==> config.mk <==
export PLATFORM = asap7
export DESIGN_NAME = mvp_sched
export DESIGN_NICKNAME = d
export VERILOG_FILES = /design/src/rtl/mvp_sched.sv
export SDC_FILE = /design/constraint.sdc
export NUM_CORES = 1
export LEC_CHECK = 0
export ABC_AREA = 1
export BUFFER_PORTS_ARGS = -buffer_cell BUFx3_ASAP7_75t_R
export CORE_ASPECT_RATIO = 1.4
export CORE_MARGIN = 1
export CORE_UTILIZATION = 50
export CORNER = WC
export DETAILED_ROUTE_END_ITERATION = 10
export MAX_ROUTING_LAYER = M5
export PLACE_DENSITY = 0.78
export SYNTH_ARGS = -nofsm -noshare
export SYNTH_HDL_FRONTEND = slang
export SYNTH_SLANG_ARGS = --single-unit
==> constraint.sdc <==
# times in ps, capacitances in fF
create_clock -name clk -period 565 [get_ports clk]
set_input_delay 56.5 -clock clk [delete_from_list [all_inputs] [get_ports clk]]
set_output_delay 56.5 -clock clk [all_outputs]
set_load 2 [all_outputs]
==> src/rtl/mvp_sched.sv <==
// Step sequencer for the bit-serial mvp array: walks tiles, weight bit-planes and 2-bit
// activation chunks, issues buffer addresses and replays accumulator controls LAT cycles later.
module mvp_sched #(
    parameter int AW  = 10,
    parameter int LAT = 2,
    parameter int PW  = 4,
    parameter int TW  = 8
) (
    input  logic            clk,
    input  logic            rst_n,
    input  logic            start,
    input  logic [PW-1:0]   wp,
    input  logic [PW-1:0]   ap,
    input  logic [TW-1:0]   tiles,
    input  logic            wsigned,
    input  logic            asigned,
    input  logic [AW-1:0]   w_base,
    input  logic [AW-1:0]   d_base,
    input  logic            stall,
    output logic            busy,
    output logic            done,
    output logic            issue,
    output logic [AW-1:0]   w_addr,
    output logic [AW-1:0]   d_addr,
    output logic [1:0]      mode,
    output logic            acc_en,
    output logic            acc_clr,
    output logic [2*PW:0]   acc_shift
);

    localparam int SW = 2 * PW + 1;

    typedef enum logic [1:0] {S_IDLE, S_RUN, S_DRAIN, S_DONE} state_t;

    state_t            state_q, state_d;
    logic [PW-1:0]     wp_q, ap_q;
    logic [TW-1:0]     tiles_q;
    logic              wsigned_q, asigned_q;
    logic [AW-1:0]     w_base_q, d_base_q;
    logic [TW-1:0]     k_q, k_d;
    logic [PW-1:0]     wi_q, wi_d, aj_q, aj_d;
    logic [AW-1:0]     woff_q, woff_d, doff_q, doff_d;

    logic [LAT-1:0]          vld_q, first_q;
    logic [LAT-1:0][SW-1:0]  shift_q;

    logic              issue_c, last_c, first_c, pend_c, zero_job_c;
    logic              wi_top_c, aj_top_c;
    logic [SW-1:0]     shift_c;

    assign wi_top_c   = (wi_q == wp_q - PW'(1));
    assign aj_top_c   = (aj_q == ap_q - PW'(1));
    assign issue_c    = (state_q == S_RUN) && !stall;
    assign last_c     = (k_q == tiles_q - TW'(1)) && (wi_q == '0) && (aj_q == '0);
    assign first_c    = (k_q == '0) && wi_top_c && aj_top_c;
    assign shift_c    = SW'(wi_q) + SW'({aj_q, 1'b0});
    assign zero_job_c = (wp == '0) || (ap == '0) || (tiles == '0);

    // Only entries still short of the output tap keep DRAIN waiting; the tap itself
    // drains during the cycle that DONE is entered on.
    always_comb begin
        pend_c = 1'b0;
        for (int i = 0; i < LAT - 1; i++) begin
            pend_c = pend_c | vld_q[i];
        end
    end

    always_comb begin
        state_d = state_q;
        k_d     = k_q;
        wi_d    = wi_q;
        aj_d    = aj_q;
        woff_d  = woff_q;
        doff_d  = doff_q;
        case (state_q)
            S_IDLE: begin
                if (start) begin
                    state_d = zero_job_c ? S_DONE : S_RUN;
                    k_d     = '0;
                    wi_d    = wp - PW'(1);
                    aj_d    = ap - PW'(1);
                    woff_d  = '0;
                    doff_d  = '0;
                end
            end
            S_RUN: begin
                if (issue_c) begin
                    if (last_c) begin
                        state_d = S_DRAIN;
                    end else if (aj_q != '0) begin
                        aj_d = aj_q - PW'(1);
                    end else begin
                        aj_d = ap_q - PW'(1);
                        if (wi_q != '0) begin
                            wi_d = wi_q - PW'(1);
                        end else begin
                            wi_d   = wp_q - PW'(1);
                            k_d    = k_q + TW'(1);
                            woff_d = woff_q + AW'(wp_q);
                            doff_d = doff_q + AW'(ap_q);
                        end
                    end
                end
            end
            S_DRAIN: begin
                if (!pend_c) state_d = S_DONE;
            end
            default: state_d = S_IDLE;
        endcase
    end

    always_ff @(posedge clk or negedge rst_n) begin
        if (!rst_n) begin
            state_q   <= S_IDLE;
            wp_q      <= '0;
            ap_q      <= '0;
            tiles_q   <= '0;
            wsigned_q <= 1'b0;
            asigned_q <= 1'b0;
            w_base_q  <= '0;
            d_base_q  <= '0;
            k_q       <= '0;
            wi_q      <= '0;
            aj_q      <= '0;
            woff_q    <= '0;
            doff_q    <= '0;
        end else begin
            state_q <= state_d;
            k_q     <= k_d;
            wi_q    <= wi_d;
            aj_q    <= aj_d;
            woff_q  <= woff_d;
            doff_q  <= doff_d;
            if (state_q == S_IDLE && start) begin
                wp_q      <= wp;
                ap_q      <= ap;
                tiles_q   <= tiles;
                wsigned_q <= wsigned;
                asigned_q <= asigned;
                w_base_q  <= w_base;
                d_base_q  <= d_base;
            end
        end
    end

    // Delay line matching the mvp latency; stalls and idle cycles shift in empty slots.
    always_ff @(posedge clk or negedge rst_n) begin
        if (!rst_n) begin
            vld_q   <= '0;
            first_q <= '0;
            shift_q <= '0;
        end else begin
            for (int i = LAT - 1; i > 0; i--) begin
                vld_q[i]   <= vld_q[i-1];
                first_q[i] <= first_q[i-1];
                shift_q[i] <= shift_q[i-1];
            end
            vld_q[0]   <= issue_c;
            first_q[0] <= issue_c & first_c;
            shift_q[0] <= issue_c ? shift_c : '0;
        end
    end

    assign busy      = (state_q == S_RUN) || (state_q == S_DRAIN);
    assign done      = (state_q == S_DONE);
    assign issue     = issue_c;
    assign w_addr    = issue_c ? (w_base_q + woff_q + AW'(wi_q)) : '0;
    assign d_addr    = issue_c ? (d_base_q + doff_q + AW'(aj_q)) : '0;
    assign mode      = issue_c ? {wsigned_q & wi_top_c, asigned_q & aj_top_c} : 2'b00;
    assign acc_en    = vld_q[LAT-1];
    assign acc_clr   = vld_q[LAT-1] & first_q[LAT-1];
    assign acc_shift = shift_q[LAT-1];

endmodule

==> results of run 1 <==
[final cells by class]
type / count / area, sq um / share of cell area [%]
multi-input combinational: 568 / 65.0 / 47.6
tap: 128 / 3.73 / 2.73
clock inverter: 6 / 0.569 / 0.416
tie: 95 / 4.16 / 3.04
inverter: 118 / 5.35 / 3.91
clock buffer: 10 / 1.12 / 0.821
sequential: 92 / 34.9 / 25.5
timing repair buffer: 251 / 21.9 / 16.0
[cells in the mapped netlist (all sizes together)]
library cell	n	share of area (%)
INV	118	4.8
NOR2	97	7.8
DFFASRHQN	92	32
NAND2	89	8.7
AO21	69	5.5
OAI21	52	5.6
NAND3	51	7.7
BUF	49	4.1
AND3	44	3.5
XOR2	38	5.6
AND2	24	1.9
AOI21	22	2.4
OA21	20	1.9
FA	16	3.0
XNOR2	8	1.2
OR3	7	0.56
NOR3	6	1.0
OR2	6	0.48
AND4	3	0.28
AOI22	3	0.40
OA211	3	0.32
AND5	2	0.21
OAI22	2	0.27
OR4	2	0.19
AO221	1	0.13
AO32	1	0.11
OA22	1	0.13
OR5	1	0.11
TIEHI	1	0.040
TIELO	1	0.040
[registers in the layout (all words and copies together) (netlist names)]
signal	flops
doff_q	10
w_base_q	10
acc_shift	6
asigned_q	1
vld_q	2
aj_q	4
shift_q	6
ap_q	4
k_q	8
first_q	2
woff_q	10
wp_q	4
d_base_q	10
wi_q	4
wsigned_q	1
tiles_q	8
state_q	2
[power by group]
part / total [uW] / leakage (uW) / internal, uW / switching, uW
sequential: 261 / 0.197 / 210 / 51.7
combinational: 960 / 1.18 / 463 / 495
clock: 89.2 / 0.0286 / 33.3 / 55.8
[metrics by stage]
stage | cells | hold WS, ps | power (uW)
after floorplan | 922 | 28.3 | 977
after global placement | 1151 | 67.6 | 1110
after detailed placement | 1151 | 67.9 | 1120
after CTS | 1222 | 0.812 | 1250
after global routing | 1268 | 0.208 | 1360
final | 1268 | 6.46 | 1310
[metal layers]
layer / global-route usage (%) / wire length [um] / up-vias
M2: 19.5 / 718 / 4351
M3: 20.3 / 1190 / 374
M4: 1.79 / 170 / 54
M5: 2.39 / 56 / 0
M6: - / 0 / 0
M7: - / 0 / -
M1: - / - / 3115
[worst max-delay path, stage by stage, from the launching register on]
cell and delay [ps]:
DFFASRHQNx1 114, FAx1 100, NAND2x1 58, FAx1 42, AO21x1 40, AO21x1 39
NAND2x1 25, AOI21x1 20, AO21x1 41, AND2x2 33, OA21x2 37, BUFx6f 27
[how the worst min path moves through the flow]
stage,start,end,slack (ps)
floorplan,rst_n,acc_shift[0],28
global placement,shift_q[5],acc_shift[5],68
detailed placement,shift_q[1],acc_shift[1],68
CTS,w_base[6],w_base_q[6],0.8
global route,w_base[0],w_base_q[0],0.2
finish,tiles[7],tiles_q[7],6
[repair_timing]
| item | CTS | global route |
|---|---|---|
| hold buffers | 40 | 13 |
| setup endpoints to repair | 19 | 56 |
| hold endpoints to repair | 84 | 13 |
| gates resized for setup | 36 | 40 |
| gates cloned | 2 | 6 |
| pin swaps | 9 | 21 |
| setup buffers | 15 | 32 |
[cells by family after synthesis]
logic type / after synthesis
other: 2
flip-flops: 92
buffers and inverters: 167
XOR/XNOR: 46
adder cells (fa/ha/maj): 16
AO/OA/AOI/OAI: 174
AND/OR/NAND/NOR: 332
==> impl_metrics.json, run 1 <==
{
  "cts_tree": "built",
  "crit_arrival_ps": 674,
  "dr.first_iter.drc_count": 147,
  "htreeDepth": 3,
  "final.setup.worst_slack_ps": -165,
  "ys_ff_latch": 92,
  "antenna_left": 0,
  "placed_area_sq_um": 125,
  "num_vias": 7894,
  "syn-cell-area_sq_um": 109,
  "cap_violations": 0,
  "drc": 0,
  "clock_skew_ps": 7.76,
  "worst_pin_slew_ps": 228,
  "die_y_um": 19.5,
  "fmax_mhz": 1370,
  "slew_headroom_pct": 28.7,
  "grt_overflow": 0,
  "setup-violations-final": 16,
  "grt_pass1_vias": 7374,
  "synth_comb_area_leader": "simple AND/OR/NAND/NOR gates",
  "grt_pass1_wl_um": 3390,
  "r2r_setup_slack_ps": -0.3,
  "p_per_area_nw_per_um2": 9580,
  "utilization_pct": 63.7,
  "hpwl_um": 1540,
  "clock_path_buffers": 2,
  "synth_compound_area_share_pct": 16.7,
  "seq_area_frac_synth_pct": 32.0,
  "rr_worst_depth": 14,
  "worstPathRequired_ps": 508,
  "wl_per_cell_um": 1.68,
  "cts.clk_slew.worst_paths_ps": 46,
  "synthSimpleGateAreaFrac_pct": 32.6,
  "post-route-period-util_pct": 129,
  "final_common_cell": "BUFx2",
  "fin_tns_setup_ps": -1572,
  "wirelength_um": 2140,
  "antenna_cells": 0,
  "start_kind": "register",
  "synth_xor_xnor_area_share_pct": 6.78,
  "ys_types": 40,
  "p_leak_uw": 1.41,
  "final_cell_mix": "BUFx2, INVx1, BUFx3, NOR2x1",
  "critPathCaptureType": "output pin",
  "syn_area_per_cell_sq_um": 0.132,
  "drive_gt1_share_pct": 36.8,
  "area_growth_pct": 25.4,
  "hold_violations": 0,
  "initial_core_util_pct": 50.8,
  "period_minus_slack_ps": 730,
  "r2r_start": "aj_q[1]",
  "final.fill_count": 1024,
  "finalMaxSlewViolations": 0,
  "grt_start_max_net_pins": 77,
  "fp.coreArea_sq_um": 215,
  "die_w_um": 14.5,
  "drt-pass1-iter-count": 4,
  "hold_depth": 3,
  "r2r_end": "woff_q[5]",
  "dieArea_sq_um": 282,
  "critPathMaxFanout": 3,
  "cts_sinks": 92,
  "synthCells": 829,
  "rsz0062_at_grt": "yes",
  "vdd_drop_max_mv": 3.83,
  "critPathLaunch": "wi_q[1]",
  "grt_usage_pct": 11.9,
  "outcome": "finished with violations",
  "nets": 1193,
  "violations": "setup timing",
  "num_rows": 64,
  "crit_type": "reg -> out",
  "pre_cts_slack_ps": -50.2,
  "synth_fa_ha_area_share_pct": 2.99,
  "clock_latency_ps": 99,
  "io_pins": 78,
  "place.gp.congestion": 0.600,
  "cts_root_buf": "BUFx4",
  "viasPerCell": 6.23,
  "yosys_warnings": 1,
  "cts-buffers-inserted": 9,
  "hp-class": "in -> reg",
  "crit_end": "w_addr[9]",
  "design_area_sq_um": 137,
  "port-buffer-count": 74
}
(Power assumes the default switching activity.)
==> run 2, diff against run 1 <==
--- a/config.mk
+++ b/config.mk
@@ -11,6 +11,7 @@
 export CORE_MARGIN = 1
 export CORE_UTILIZATION = 50
 export CORNER = WC
+export CTS_CLUSTER_DIAMETER = 5
 export DETAILED_ROUTE_END_ITERATION = 10
 export MAX_ROUTING_LAYER = M5
 export PLACE_DENSITY = 0.78
==> constraint.sdc (replaced) <==
# times in ps, capacitances in fF
create_clock -name clk -period 565 [get_ports clk]
set_input_delay 56.5 -clock clk [delete_from_list [all_inputs] [get_ports clk]]
set_output_delay 56.5 -clock clk [all_outputs]
set_load 0.5 [all_outputs]
==> run 2 against run 1 <==
- the flow still finishes with violations (setup timing)
- clock power grew 4.7%
- non-clock buffer count shrank 9
- final cell count shrank 0.71%
- sequential power is essentially flat
- clock skew is essentially flat
- utilization shrank 1.0 points
- global-route usage shrank 0.060 points
==> impl_metrics.json, run 2 (synthesis results as in run 1) <==
{
  "final.fill_count": 1051,
  "place.gp.congestion": 0.596,
  "cts.clk_slew.worst_paths_ps": 43,
  "outcome": "finished with violations",
  "r2r_start": "wi_q[1]",
  "total_power_uw": 1260,
  "grt_start_max_net_pins": 77,
  "cp_slowest_stage_delay_ps": 114,
  "num_rows": 64,
  "final.setup.worst_slack_ps": -154,
  "fmax_mhz": 1390,
  "cts_root_buf": "BUFx4",
  "die_y_um": 19.5,
  "final_common_cell": "BUFx2",
  "area_growth_pct": 23.4,
  "final_cell_mix": "BUFx2, INVx1, NOR2x1, BUFx3",
  "post-route-period-util_pct": 127,
  "viasPerCell": 6.18,
  "clock_skew_ps": 7.76,
  "crit_type": "reg -> out",
  "period_minus_slack_ps": 719,
  "start_kind": "register",
  "p_leak_uw": 1.35,
  "hold_violations": 0,
  "finalMaxSlewViolations": 0,
  "cap_violations": 0,
  "critPathMaxFanout": 2,
  "slew_headroom_pct": 30.0,
  "critPathSlowestCell": "DFFASRHQNx1",
  "num_vias": 7775,
  "cts-buffers-inserted": 9,
  "wirelength_um": 2060,
  "hp-class": "in -> async",
  "antenna_cells": 0,
  "vdd_drop_max_mv": 2.84,
  "setup-violations-final": 39,
  "initial_core_util_pct": 50.8,
  "clock_path_buffers": 2,
  "antenna_left": 0,
  "port-buffer-count": 74,
  "rr_worst_depth": 13,
  "drc": 0,
  "violations": "setup timing",
  "grt_usage_pct": 11.8,
  "io_pins": 78,
  "drt-pass1-iter-count": 3,
  "grt_pass1_vias": 7367,
  "crit_arrival_ps": 663,
  "cts_sinks": 92,
  "critPathCaptureType": "output pin",
  "fp.coreArea_sq_um": 215,
  "r2r_end": "woff_q[6]",
  "htreeDepth": 3,
  "cts_tree": "built",
  "grt_pass1_wl_um": 3360,
  "fin_hold_ws_ps": 4.79,
  "drive_gt1_share_pct": 35.7,
  "crit_chain": "FAx1 -> NAND2x1 -> FAx1 -> INVx1 -> OR3x1 -> AOI21x1 -> NAND2x1 -> AOI21x1 -> AO21x1 -> AND2x2 -> OA21x2 -> BUFx3",
  "grt_overflow": 0,
  "hpwl_um": 1530,
  "rsz0062_at_grt": "yes",
  "dieArea_sq_um": 282,
  "nets": 1184,
  "worstPathRequired_ps": 508,
  "r2r_setup_slack_ps": -20,
  "die_w_um": 14.5,
  "worst_pin_slew_ps": 224,
  "clock_latency_ps": 100,
  "dr.first_iter.drc_count": 166,
  "fin_tns_setup_ps": -1859,
  "p_per_area_nw_per_um2": 9360,
  "wl_per_cell_um": 1.63
}
[run 2: layout make-up]
| type | instances | area [sq um] | share of cell area, % |
|---|---|---|---|
| flip-flops and latches | 92 | 34.9 | 25.9 |
| well taps | 128 | 3.73 | 2.77 |
| inverters | 118 | 5.34 | 3.96 |
| clock inverters | 5 | 0.525 | 0.390 |
| multi-input cells | 568 | 64.8 | 48.1 |
| repair buffers | 242 | 19.9 | 14.8 |
| tie cells | 95 | 4.16 | 3.09 |
| clock buffers | 11 | 1.30 | 0.964 |
[run 2: report_power, final]
| part | internal [uW] | switching, uW | total, uW |
|---|---|---|---|
| Sequential | 210 | 51.1 | 261 |
| Combinational | 437 | 467 | 905 |
| Clock | 37.8 | 55.6 | 93.4 |
[run 2: metrics by stage]
stage,area (sq um),utilization [%],std cells,setup WS (ps)
after floorplan,113,-,922,-48.3
final,135,62.7,1259,-154
after global routing,135,62.7,1259,-189
after detailed placement,125,58.2,1150,-37.0
after CTS,131,61.2,1220,-156
after global placement,125,58.2,1150,-29.2
[run 2: critical path: cells and delay by family, from the launching register on]
family / cells / cell delay [ps]
adder cells (fa/ha/maj): 2 / 135
AO/OA/AOI/OAI: 4 / 117
buffers and inverters: 2 / 50
AND/OR/NAND/NOR: 4 / 146
flip-flops: 1 / 114
[run 2: what timing repair did]
action | CTS | global route
hold buffers | 39 | 18
setup buffers | 16 | 23
gates resized for setup | 22 | 19
cloned | 0 | 1
setup endpoints to repair | 27 | 56
pin swaps | 19 | 19
endpoints found under the hold margin | 90 | 18
[run 2: metal layers]
| layer | GRT usage (%) | vias to the layer above | wire length [um] |
|---|---|---|---|
| M2 | 19.5 | 4228 | 688 |
| M6 | - | 0 | 0 |
| M1 | - | 3098 | - |
| M3 | 20.1 | 395 | 1120 |
| M4 | 2.00 | 54 | 195 |
| M7 | - | - | 0 |
| M5 | 2.26 | 0 | 54 |
[run 2: worst max-delay path by stage]
| stage | startpoint | to | cells past startpoint |
|---|---|---|---|
| finish | d_base_q[1] | d_addr[9] | 12 |
| global route | d_base_q[1] | d_addr[9] | 12 |
| CTS | wi_q[1] | w_addr[9] | 11 |
| detailed placement | w_base_q[1] | w_addr[9] | 11 |
| global placement | w_base_q[1] | w_addr[9] | 11 |
| floorplan | aj_q[1] | d_addr[9] | 11 |
==> run 3, diff against run 2 <==
--- a/config.mk
+++ b/config.mk
@@ -7,14 +7,16 @@
 export LEC_CHECK = 0
 export ABC_AREA = 1
 export BUFFER_PORTS_ARGS = -buffer_cell BUFx3_ASAP7_75t_R
+export CELL_PAD_IN_SITES_DETAIL_PLACEMENT = 0
+export CELL_PAD_IN_SITES_GLOBAL_PLACEMENT = 2
 export CORE_ASPECT_RATIO = 1.4
 export CORE_MARGIN = 1
-export CORE_UTILIZATION = 50
+export CORE_UTILIZATION = 36
 export CORNER = WC
 export CTS_CLUSTER_DIAMETER = 5
 export DETAILED_ROUTE_END_ITERATION = 10
 export MAX_ROUTING_LAYER = M5
-export PLACE_DENSITY = 0.78
+export PLACE_DENSITY = 0.83
 export SYNTH_ARGS = -nofsm -noshare
 export SYNTH_HDL_FRONTEND = slang
 export SYNTH_SLANG_ARGS = --single-unit
==> run 3 against run 2 <==
- the flow still finishes with violations (setup timing)
- worst setup slack got worse by 3.6 ps
- first-iteration DRC count is 44% lower
- flip-flop and latch count unchanged
- clock power is 2% higher
==> impl_metrics.json, run 3 (synthesis results as in run 1) <==
{
  "outcome": "finished with violations",
  "violations": "setup timing",
  "p_per_area_nw_per_um2": 9260,
  "fin_hold_ws_ps": 4.38,
  "final.setup.worst_slack_ps": -158,
  "critPathLaunch": "wi_q[1]",
  "p_sw_uw": 567,
  "drt-pass1-iter-count": 4,
  "r2r_end": "doff_q[8]",
  "cp_num_cells": 11,
  "combinationalPowerShare_pct": 71.8,
  "crit_end": "w_addr[9]",
  "wirelength_um": 2170,
  "critPathBufInv": 1,
  "wl_per_cell_um": 1.68,
  "r2r_setup_slack_ps": 3,
  "seqPwrFrac_pct": 20.6,
  "slew_headroom_pct": 30.9,
  "drc": 0,
  "finalMaxSlewViolations": 0,
  "rr_worst_depth": 13,
  "cts-buffers-inserted": 9,
  "nets": 1189,
  "final_common_cell": "BUFx2",
  "hpwl_um": 1650,
  "antenna_left": 0,
  "r2r_start": "aj_q[1]",
  "num_vias": 7657,
  "vdd_drop_max_mv": 2.48,
  "area_growth_pct": 24.3,
  "worstPathRequired_ps": 508,
  "clock_path_buffers": 2,
  "grt_pass1_wl_um": 3510,
  "grt_pass1_vias": 7341,
  "final.fill_count": 1603,
  "grt_usage_pct": 9.49,
  "period_minus_slack_ps": 723,
  "path_delay_family": "compound AO/OA/AOI/OAI gates",
  "fp.coreArea_sq_um": 296,
  "crit_path_frequent_cell": "AO21x1",
  "cp_slowest_stage_delay_ps": 112,
  "clockPowerShare_pct": 7.6,
  "viasPerCell": 5.95,
  "pre_cts_slack_ps": -42.9,
  "grt_overflow": 0,
  "critPathCaptureType": "output pin",
  "fmax_mhz": 1380,
  "cts_root_buf": "BUFx4",
  "cts_sinks": 92,
  "port-buffer-count": 74,
  "setup-violations-final": 15,
  "rsz0062_at_grt": "yes",
  "place.gp.congestion": 0.582,
  "dieArea_sq_um": 378,
  "io_pins": 78,
  "cap_violations": 0,
  "grt_start_max_net_pins": 77,
  "crit_chain": "FAx1 -> NAND2x1 -> FAx1 -> AO21x1 -> AO21x1 -> NAND2x1 -> AOI21x1 -> AO21x1 -> AND2x2 -> OA21x2 -> BUFx3",
  "switching_share_pct": 45.2,
  "antenna_cells": 0,
  "die_y_um": 22.6,
  "num_rows": 75,
  "die_w_um": 16.7,
  "dr.first_iter.drc_count": 93,
  "p_leak_uw": 1.35,
  "critPathMaxFanout": 3,
  "htreeDepth": 3,
  "worst_pin_slew_ps": 221,
  "final_cell_mix": "BUFx2, INVx1, NOR2x1, BUFx3",
  "intPower_uw": 686,
  "hold_violations": 0,
  "crit_arrival_ps": 666,
  "cts.clk_slew.worst_paths_ps": 40,
  "hp-class": "in -> async",
  "crit_type": "reg -> out",
  "post-route-period-util_pct": 128,
  "clock_skew_ps": 9.22,
  "start_kind": "register",
  "initial_core_util_pct": 36.8,
  "critPathSlowestCell": "DFFASRHQNx1",
  "clock_latency_ps": 102,
  "drive_gt1_share_pct": 36.0,
  "cts_tree": "built"
}
==> run 3: cell types whose count changed in the layout (fill, tap and decap cells not counted), sizes merged <==
cell | before | now
BUF | 253 | 259
INV | 123 | 122
==> run 3: stage by stage <==
stage	cells	TNS [ps]	util [%]	total power, uW	area [sq um]
final	1286	-1556	45.7	1260	136
after global routing	1286	-2567	45.7	1320	136
after CTS	1274	-1626	45.4	1250	135
after detailed placement	1174	-183	42.4	1110	126
after global placement	1174	-137	42.4	1110	126
after floorplan	922	-82.5	-	962	113
==> run 3: layout make-up <==
| type | count | area, sq um | area share, % |
|---|---|---|---|
| multi-input cells | 568 | 64.7 | 47.8 |
| flip-flops and latches | 92 | 34.9 | 25.7 |
| repair buffers | 247 | 20.3 | 14.9 |
| inverters | 118 | 5.31 | 3.92 |
| well taps | 150 | 4.37 | 3.23 |
| tie cells | 95 | 4.16 | 3.07 |
| clock buffers | 12 | 1.50 | 1.11 |
| clock inverters | 4 | 0.350 | 0.258 |
==> run 3: metal layers <==
| metal | global-route usage, % | wire length [um] |
|---|---|---|
| M7 | - | 0 |
| M6 | - | 0 |
| M5 | 1.87 | 51 |
| M4 | 1.97 | 122 |
| M3 | 15.5 | 1130 |
| M2 | 16.0 | 858 |
==> run 3: worst min-delay path by stage <==
stage,from,end,slack (ps)
CTS,d_base[7],d_base_q[7],0.06
global route,ap[2],ap_q[2],0.2
floorplan,rst_n,acc_shift[0],28
finish,rst_n,w_base_q[8],4
detailed placement,shift_q[0],acc_shift[0],68
global placement,shift_q[5],acc_shift[5],68
==> run 3: power groups by stage <==
stage	sequential, uW	combinational, uW	clock (uW)
final	259	901	95.0
after floorplan	271	691	0
after global routing	264	951	102
after CTS	261	896	97.7
after detailed placement	267	843	0
after global placement	266	842	0
==> run 3: what timing repair did <==
item,4_1_cts,5_1_grt
setup buffers,24,9
hold buffers,65,5
endpoints found under the hold margin,87,5
resized for setup,27,7
setup endpoints to repair,40,57
pin swaps,23,14
